File: src/rtl/inst_cache_pkg.sv
// inst_cache_pkg: bus width, cache geometry and IO-region decode shared with the memory arbiter
package inst_cache_pkg;
  localparam int DATA_WIDTH = 32;
  localparam int ICACHE_INDEX_WIDTH = 6;
  function automatic logic is_io(input logic [DATA_WIDTH-1:0] addr);
    return addr[17:16] == 2'b11;
  endfunction
endpackage

File: src/rtl/icache_array.sv
// icache_array: direct-mapped valid/tag/data storage, one async read port, one write port
module icache_array
  import inst_cache_pkg::*;
#(
  parameter int INDEX_WIDTH = ICACHE_INDEX_WIDTH,
  parameter int TAG_WIDTH = 30 - INDEX_WIDTH
) (
  input  logic                   clk,
  input  logic                   rst,
  input  logic [INDEX_WIDTH-1:0] rd_idx,
  output logic                   rd_valid,
  output logic [TAG_WIDTH-1:0]   rd_tag,
  output logic [DATA_WIDTH-1:0]  rd_data,
  input  logic                   we,
  input  logic [INDEX_WIDTH-1:0] wr_idx,
  input  logic [TAG_WIDTH-1:0]   wr_tag,
  input  logic [DATA_WIDTH-1:0]  wr_data
);
  logic [(1<<INDEX_WIDTH)-1:0] valid;
  logic [TAG_WIDTH-1:0] tags [1<<INDEX_WIDTH];
  logic [DATA_WIDTH-1:0] words [1<<INDEX_WIDTH];
  always_ff @(posedge clk or posedge rst)
    if (rst) valid <= '0;
    else if (we) valid[wr_idx] <= 1'b1;
  always_ff @(posedge clk)
    if (we) begin
      tags[wr_idx] <= wr_tag;
      words[wr_idx] <= wr_data;
    end
  assign rd_valid = valid[rd_idx];
  assign rd_tag = tags[rd_idx];
  assign rd_data = words[rd_idx];
endmodule

File: src/rtl/inst_cache.sv
// inst_cache: direct-mapped single-outstanding instruction cache between fetcher and memory arbiter
module inst_cache
  import inst_cache_pkg::*;
#(
  parameter int INDEX_WIDTH = ICACHE_INDEX_WIDTH,
  parameter int TAG_WIDTH = 30 - INDEX_WIDTH
) (
  input  logic                  clk,
  input  logic                  rst,
  input  logic                  ena,
  input  logic                  in_clear,
  input  logic                  in_fetcher_ena,
  input  logic [DATA_WIDTH-1:0] in_fetcher_addr,
  output logic                  out_fetcher_ok,
  output logic [DATA_WIDTH-1:0] out_fetcher_data,
  output logic                  out_mem_ena,
  output logic [DATA_WIDTH-1:0] out_mem_addr,
  input  logic                  in_mem_ok,
  input  logic [DATA_WIDTH-1:0] in_mem_data
);
  typedef enum logic [1:0] {IDLE, MISS, RESP} state_t;
  state_t state, state_n;
  logic ok_n, mem_ena_n, we, rd_valid, hit, req;
  logic [DATA_WIDTH-1:0] data_n, addr_n, rd_data;
  logic [TAG_WIDTH-1:0] rd_tag;
  icache_array #(.INDEX_WIDTH(INDEX_WIDTH), .TAG_WIDTH(TAG_WIDTH)) u_array (
    .clk(clk),
    .rst(rst),
    .rd_idx(in_fetcher_addr[INDEX_WIDTH+1:2]),
    .rd_valid(rd_valid),
    .rd_tag(rd_tag),
    .rd_data(rd_data),
    .we(we),
    .wr_idx(out_mem_addr[INDEX_WIDTH+1:2]),
    .wr_tag(out_mem_addr[31:INDEX_WIDTH+2]),
    .wr_data(in_mem_data)
  );
  assign hit = rd_valid && rd_tag == in_fetcher_addr[31:INDEX_WIDTH+2];
  assign req = in_fetcher_ena && !out_fetcher_ok;
  assign we = ena && !in_clear && state == MISS && in_mem_ok && !is_io(out_mem_addr);
  always_comb begin
    state_n = state;
    ok_n = 1'b0;
    data_n = out_fetcher_data;
    mem_ena_n = out_mem_ena;
    addr_n = out_mem_addr;
    if (in_clear) begin
      state_n = IDLE;
      mem_ena_n = 1'b0;
    end else if (state == IDLE && req && hit) begin
      ok_n = 1'b1;
      data_n = rd_data;
    end else if (state == IDLE && req) begin
      state_n = MISS;
      mem_ena_n = 1'b1;
      addr_n = in_fetcher_addr & ~32'h3;
    end else if (state == MISS && in_mem_ok) begin
      state_n = RESP;
      mem_ena_n = 1'b0;
      ok_n = 1'b1;
      data_n = in_mem_data;
    end else if (state == RESP) begin
      state_n = IDLE;
    end
  end
  always_ff @(posedge clk or posedge rst)
    if (rst) begin
      state <= IDLE;
      out_fetcher_ok <= 1'b0;
      out_fetcher_data <= '0;
      out_mem_ena <= 1'b0;
      out_mem_addr <= '0;
    end else if (ena) begin
      state <= state_n;
      out_fetcher_ok <= ok_n;
      out_fetcher_data <= data_n;
      out_mem_ena <= mem_ena_n;
      out_mem_addr <= addr_n;
    end
endmodule
File: config.mk
export PLATFORM = asap7
export DESIGN_NAME = inst_cache
export DESIGN_NICKNAME = d
export VERILOG_FILES = /design/src/rtl/inst_cache_pkg.sv /design/src/rtl/icache_array.sv /design/src/rtl/inst_cache.sv
export SDC_FILE = /design/constraint.sdc
export NUM_CORES = 2
export LEC_CHECK = 0
export ABC_AREA = 0
export BUFFER_PORTS_ARGS = -buffer_cell BUFx2_ASAP7_75t_R
export CAP_MARGIN = 10
export CORE_MARGIN = 1.2
export CORE_UTILIZATION = 32
export CORNER = TC
export CTS_BUF_LIST = BUFx16f_ASAP7_75t_R
export DETAILED_ROUTE_END_ITERATION = 8
export HOLD_SLACK_MARGIN = 6.0
export PLACE_DENSITY = 0.54
export RECOVER_POWER = 25
export SYNTH_ARGS = -nofsm -noshare
export SYNTH_HDL_FRONTEND = slang
export SYNTH_SLANG_ARGS = --single-unit
File: constraint.sdc
# times in ps, capacitances in fF
create_clock -name clk -period 1250 [get_ports clk]
set_input_delay 250 -clock clk [delete_from_list [all_inputs] [get_ports clk]]
set_output_delay 250 -clock clk [all_outputs]
set_load 1 [all_outputs]
# == Word-level counts from Yosys, hierarchy flattened ==
# Memory sizes are Yosys's and may differ from the RTL's.
# Cells that the tools add are included.
# W data, S select, Z words.
# totals
latch_bits,0
memories,2
mem_bits_ro,0
ram_bits,3584
word_cells,63
register_bits,130
in_bits,70
# mem_list
memory,words,width,read_ports,rd_clocked_by_memory_dff,wr,line_no,text
u_array.words,64,32,1,0,1,icache_array.sv:21,logic [DATA_WIDTH-1:0] words [1<<INDEX_WIDTH];
u_array.tags,64,24,1,0,1,icache_array.sv:20,logic [TAG_WIDTH-1:0] tags [1<<INDEX_WIDTH];
# classes
n_reduce_logical,21
multipliers,0
n_addsub,0
shift,0
order_cmp,3
bitwise_logic,3
n_div,0
mux,22
eq_ne,6
# ops
cell,count
$mux W32,3
$or A64 B64 Y64,1
$eq A24 B24 Y1,1
$lt A6 B7 Y1 const B,2
$mux W1,12
$logic_and A1 B1 Y1,10
$mux W2,5
$reduce_and A4 Y1,2
$bmux W1 S6,1
$demux W1 S6,1
$ge A6 B1 Y1 const B,1
$reduce_and A3 Y1,2
$eq A2 B2 Y1 const B,2
$reduce_bool A4 Y1,1
$logic_not A1 Y1,3
$reduce_bool A3 Y1,1
$eq A2 B1 Y1 const B,1
$logic_not A2 Y1,1
$ne A2 B1 Y1 const B,1
$ne A2 B2 Y1 const B,1
$not A1 Y1,2
$reduce_bool A2 Y1,1

# == Logic depth before layout (Yosys ltp) ==
# logic_depth
word_depth,7
depth_mapped,19
mapped_depth_nobuf,12

# == By module ==
# A second synthesis with hierarchy kept.
# hier_totals
cells_unflattened,19603
area_unflattened_um2,2472.885
# modules_own_cells
mod,cells_each,n_inst,seq_area_each_um2,area_each_um2
icache_array,19233,1,1069.356,2419.376
inst_cache,370,1,25.019,53.509

# == Worst setup path after synthesis ==
# OpenSTA, ideal clock, no wires.
# synth_timing
kind,input -> register
start,input port in_fetcher_addr[2]
end,register out_fetcher_data[14]
cell_stages,15
setup_time_ps,18.5
arrival_time_ps,698.5
slack_ps,533.0
path_buffers,5
required_time_ps,1231.5
cell_sequence,BUFx12f -> BUFx12f -> BUFx4f -> BUFx2 -> OA211x2 -> OR4x1 -> AO32x1 -> OA211x2 -> XNOR2x2 -> AND4x1 -> AND5x1 -> AND4x2 -> BUFx6f -> OA33x2 -> AND2x4
# synth_between
elab_chain_cells,6
elab_cells_between_ends,11
cone_classes,eq/ne: 2; mux: 3; reduce/logical: 4; memory: 2
# synth_rtl
item,line_no,text
"start, declared",inst_cache.sv:13,"input logic [DATA_WIDTH-1:0] in_fetcher_addr,"
$mem_v2 Z64 W24 or $bmux W1 S6 (tied branches),n/a,
$eq A24 B24 Y1 or $mux W1 (tied branches),"inst_cache.sv:38, icache_array.sv:30",
$logic_and A1 B1 Y1,inst_cache.sv:38,assign hit = rd_valid && rd_tag == in_fetcher_addr[31:INDEX_WIDTH+2];
$logic_and A1 B1 Y1,inst_cache.sv:50,end else if (state == IDLE && req && hit) begin
$ne A2 B1 Y1 (no line) or $reduce_bool A2 Y1 (tied branches),n/a,
$reduce_and A4 Y1 (no line),n/a,
"end signal, assigned",inst_cache.sv:76,out_fetcher_data <= data_n;
"end, declared",inst_cache.sv:15,"output logic [DATA_WIDTH-1:0] out_fetcher_data,"
# Parallel ways exist; a longest one is shown, timed or not. The select of a mux whose other input is x is not followed.
# A chain may end at the register's enable or synchronous reset.

# == Worst setup path after layout ==
# layout_timing
start,input port in_fetcher_addr[2]
end,register out_fetcher_data[23]
# Same word-level chain as after synthesis.

==> results_tabular.tex <==
\begin{tabular}{lr}
\hline
Metric & Value \\
\hline
\multicolumn{2}{l}{\textbf{Outcome}} \\
\quad Result of the run & finished with violations \\
\quad Violated checks & capacitance limit, slew limit \\
\multicolumn{2}{l}{\textbf{STA}} \\
\quad Total negative slack for setup checks & 0 ps \\
\quad Final setup violating endpoints & 0 \\
\quad Max-slew violation count & between 700 and 800 \\
\quad Unrepaired setup endpoints after global routing & no \\
\quad Final clock period utilization by the worst path & 0.9475 \\
\quad Slew HR & -0.9092 \\
\quad Slew @ Worst Pin & 611.0 ps \\
\quad Number of hold-slack violations in the final timing report & 0 \\
\quad Maximum clock skew at final layout & 18.85 ps \\
\quad Worst hold slack & 56.18 ps \\
\quad Max Clk Rate & 844.3 MHz \\
\quad Minimum period implied by the final worst setup slack & 1184 ps \\
\multicolumn{2}{l}{\textbf{Yosys}} \\
\quad Simple-gate portion of the synthesized area & 0.2189 \\
\quad Yosys warning count & 1 \\
\quad Mean instance size in the synthesized netlist & 0.1272 um\^{}2 \\
\quad Register area share after synthesis & 0.4346 \\
\quad Adder and majority gate portion of the synthesized area & 0 \\
\quad Post-synthesis xor/xnor area fraction & 0.0008916 \\
\quad Number of instances in the synthesized netlist & 19802 \\
\quad Dominant register cell in the synthesized netlist & DFFHQNx1\_ASAP7\_75t\_R \\
\quad Post-synthesis compound-gate area fraction & 0.2699 \\
\quad Combinational family with the most area after synthesis & compound AO/OA/AOI/OAI gates \\
\quad Ys async rst share & 0.03500 \\
\quad Count of unique library cells instantiated by Yosys & 50 \\
\quad Synthesized area & $\sim$0.0025 mm\^{}2 \\
\quad Flip-flop and latch count after synthesis & 3714 \\
\multicolumn{2}{l}{\textbf{Power}} \\
\quad Peak VDD IR & 0.001977 V \\
\quad Leakage & 2516 nW \\
\quad Sum of internal, switching and leakage power & 9.005 mW \\
\quad Power density of the placed cells & 3523 mW/mm\^{}2 \\
\multicolumn{2}{l}{\textbf{Setup path}} \\
\quad Ordered cell list for the critical path & BUFx8, INVx13, BUFx24, BUFx24, BUFx3, OA211x2, OR3x1, AO21x1, AO32x1, OA21x2, XNOR2x2, AND5x1, NAND3x2, BUFx10, BUFx24, NAND3x1, OA211x2 \\
\quad Reg-to-reg critical path startpoint & state[0]\$\_DFFE\_PP0P\_ \\
\quad CP delay by family, top & buffers and inverters \\
\quad Biggest cell delay along the critical path & 88 ps \\
\quad CP arrival & 1286 ps \\
\quad Reg2Reg Capture Point & u\_array.tags[4][11]\$\_DFFE\_PP\_ \\
\quad Number of cells traversed by the worst register-to-register path & 9 \\
\quad First element of the critical path & in\_fetcher\_addr[2] \\
\quad Count of buffering cells on the critical path with inverters included & 7 \\
\quad Critical-path top delay cell & BUFx3\_ASAP7\_75t\_R \\
\quad Worst setup path class & in -> reg \\
\quad CP startpoint kind & input pin \\
\quad Required time of the critical path & approximately 1400 ps \\
\quad Register-to-Register Setup Slack & 399 ps \\
\quad CP endpoint kind & flip-flop \\
\quad Maximum fanout along the worst path & 93 \\
\quad Cell with the most instances on the worst path & BUFx24\_ASAP7\_75t\_R \\
\multicolumn{2}{l}{\textbf{Floorplan}} \\
\quad Core Footprint & 0.007852 mm\^{}2 \\
\quad Top-level port count & 136 \\
\quad Placement row count & 328 \\
\quad Initial standard-cell utilization of the core & 0.3207 \\
\quad Full die area & 0.008301 mm\^{}2 \\
\quad Height of the die & 91.11 um \\
\quad Overall die width & roughly 90 um \\
\multicolumn{2}{l}{\textbf{Finish}} \\
\quad Syn-to-layout area delta & 1.498\% \\
\quad Number of fill cells & 35326 \\
\quad Number of nets in the final layout & roughly 19000 \\
\quad Leading cell types in the layout, fill and taps excluded & 3584 x DFFHQNx1\_ASAP7\_75t\_R, 3491 x AO21x1\_ASAP7\_75t\_R, 2675 x NAND2x1\_ASAP7\_75t\_R \\
\quad Diodes inserted & 0 \\
\quad Fraction of final layout cells sized beyond drive strength 1 & 0.2698 \\
\quad Post-Layout Inst Area & 0.002556 mm\^{}2 \\
\quad Most common cell after layout, fill and taps aside & DFFHQNx1\_ASAP7\_75t\_R \\
\multicolumn{2}{l}{\textbf{Job}} \\
\quad Max Cap Violations & 3 \\
\multicolumn{2}{l}{\textbf{Global route}} \\
\quad Number of global-route vias before repair & 149564 \\
\quad Global route total overflow & 0 \\
\quad Combined global-route utilization of all metal layers & 0.1113 \\
\quad Global-route wire length before repair & 108700 um \\
\quad Largest net degree at the start of global routing & 151 \\
\multicolumn{2}{l}{\textbf{Clock network}} \\
\quad CTS-repair resized insts & 0 \\
\quad CTS sink cnt & approximately 3700 \\
\quad Clock-pin slew of the registers on the worst-case setup and hold paths & 19 ps \\
\quad Clk Tree Root Cell & BUFx16f\_ASAP7\_75t\_R \\
\quad Total CTS buffers & 208 \\
\quad H-tree level count & 4 \\
\quad CTS hold repair buffers & 0 \\
\quad CTS tree & built \\
\quad Insertion delay to the later sink of the worst-skew pair & 136 ps \\
\quad Max clock buf depth & 4 \\
\quad Buffer count from post-CTS setup fixing & 0 \\
\multicolumn{2}{l}{\textbf{Detailed routing}} \\
\quad Remaining antenna violation count after routing & 0 \\
\quad Routed wire per std cell & slightly above 4 um \\
\quad Vias/cell & about 9.1 \\
\quad Total wire length after detailed routing & around 81000 um \\
\quad Remaining DRCs & 0 \\
\quad DR pass1 iterations & 6 \\
\quad Vias & 183252 \\
\quad Violation count after the first detailed-route iteration & 4008 \\
\multicolumn{2}{l}{\textbf{Worst hold path}} \\
\quad Instance count along the most critical hold path & 1 \\
\quad Startpoint of the worst hold path & u\_array.valid[21]\$\_DFFE\_PP0P\_ \\
\quad Hold WC Path Type & reg -> reg \\
\quad Hold Crit Endpoint & u\_array.valid[21]\$\_DFFE\_PP0P\_ \\
\multicolumn{2}{l}{\textbf{Placement}} \\
\quad DP HPWL & 47810 um \\
\quad Post-place instance area & between 0.002 and 0.0025 mm\^{}2 \\
\quad Final weighted congestion in routability-driven placement & 0.5766 \\
\quad IO Port Bufs & 131 \\
\hline
\end{tabular}
## power breakdown
group | leakage (nW) | internal [mW] | switching (mW)
clock network | 124 | 1.26 | 1.34
registers | 790 | 4.23 | 0.266
logic | 1600 | 0.828 | 1.07
total | 2520 | 6.32 | 2.68
## synthesized netlist by cell type (4+ instances only)
master / instances / area share
AO222x2_ASAP7_75t_R: 8 / 0.00056
BUFx6f_ASAP7_75t_R: 11 / 0.00064
BUFx2_ASAP7_75t_R: 1846 / 0.053
AND3x1_ASAP7_75t_R: 578 / 0.020
XNOR2x2_ASAP7_75t_R: 12 / 0.00076
DFFASRHQNx1_ASAP7_75t_R: 130 / 0.020
AND4x1_ASAP7_75t_R: 15 / 0.00061
OAI21x1_ASAP7_75t_R: 117 / 0.0054
AO221x1_ASAP7_75t_R: 47 / 0.0027
AOI21x1_ASAP7_75t_R: 86 / 0.0040
DFFHQNx1_ASAP7_75t_R: 3584 / 0.41
OA211x2_ASAP7_75t_R: 1035 / 0.048
AO32x1_ASAP7_75t_R: 23 / 0.0011
NOR2x1_ASAP7_75t_R: 1517 / 0.053
AOI22x1_ASAP7_75t_R: 4 / 0.00023
NAND2x1_ASAP7_75t_R: 2675 / 0.093
OR5x1_ASAP7_75t_R: 13 / 0.00060
AO33x2_ASAP7_75t_R: 28 / 0.0016
OA21x2_ASAP7_75t_R: 1897 / 0.077
BUFx4f_ASAP7_75t_R: 11 / 0.00051
OR2x2_ASAP7_75t_R: 235 / 0.0082
BUFx3_ASAP7_75t_R: 108 / 0.0038
AND2x4_ASAP7_75t_R: 4 / 0.00023
AO21x1_ASAP7_75t_R: 3491 / 0.12
NAND3x1_ASAP7_75t_R: 18 / 0.0011
INVx1_ASAP7_75t_R: 977 / 0.017
OA33x2_ASAP7_75t_R: 14 / 0.00081
OR4x1_ASAP7_75t_R: 90 / 0.0036
OAI22x1_ASAP7_75t_R: 8 / 0.00046
OR3x1_ASAP7_75t_R: 231 / 0.0080
AND2x2_ASAP7_75t_R: 874 / 0.030
AOI211x1_ASAP7_75t_R: 86 / 0.0060
## worst reg2reg max path, stage by stage, from the launching register on
cell,delay (ps)
DFFASRHQNx1_ASAP7_75t_R,68
INVx1_ASAP7_75t_R,19
AND3x1_ASAP7_75t_R,51
OA211x2_ASAP7_75t_R,76
AND2x2_ASAP7_75t_R,26
AND3x1_ASAP7_75t_R,17
BUFx2_ASAP7_75t_R,126
NAND2x1_ASAP7_75t_R,274
BUFx6f_ASAP7_75t_R,65
OA21x2_ASAP7_75t_R,109
## layer usage
layer | track usage | routed length [um] | up-vias
M7 | 0 | 0 | -
M4 | 0.03009 | 8792 | 701
M1 | - | - | 63850
M5 | 0.01075 | 1228 | 4
M6 | 0 | 5 | 0
M3 | 0.2266 | 38380 | 11425
M2 | 0.2722 | 32460 | 107272
## state kept, by name (all words and copies together) (netlist names)
| name | count |
|---|---|
| u_array.words | 2048 |
| u_array.tags | 1536 |
| u_array.valid | 64 |
| out_fetcher_data | 32 |
| out_mem_addr | 30 |
| state | 2 |
| out_fetcher_ok | 1 |
| out_mem_ena | 1 |
## cells by family (layout without fill, tap and decap cells)
family,count (synthesis),in the layout
compound gates,6857,6857
flops,3714,3714
other cells,2,132
xor+xnor,14,14
simple gates,6257,6257
buf+inv,2958,1990
## through the flow
step                cells  setup slack (ps)  utilization
floorplan           19932             533.0            -
global placement    19728             67.27       0.3150
detailed placement  19731             88.10       0.3151
CTS                 20113             240.7       0.3258
global route        20115             81.38       0.3255
finish              20115             65.59       0.3255
## worst max-delay path by stage
stage | end | cells past startpoint
floorplan | out_fetcher_data[14]$_DFFE_PP0P_ | 15
global placement | out_fetcher_data[2]$_DFFE_PP0P_ | 14
detailed placement | out_fetcher_data[2]$_DFFE_PP0P_ | 16
finish | out_fetcher_data[23]$_DFFE_PP0P_ | 17
global route | out_fetcher_data[23]$_DFFE_PP0P_ | 17
CTS | out_fetcher_data[23]$_DFFE_PP0P_ | 16
## area by class of cell
type | instances | area, um^2 | area share
multi-input cells | 13128 | 1233 | 0.4825
flip-flops and latches | 3714 | 1094 | 0.4281
clock buffers | 222 | 71.21 | 0.02786
repair buffers | 629 | 61.73 | 0.02415
inverters | 979 | 43.46 | 0.01700
well taps | 1151 | 33.56 | 0.01313
clock inverters | 160 | 12.66 | 0.004951
tie cells | 132 | 5.774 | 0.002259
No activity file was read; power rests on OpenSTA's default activity.
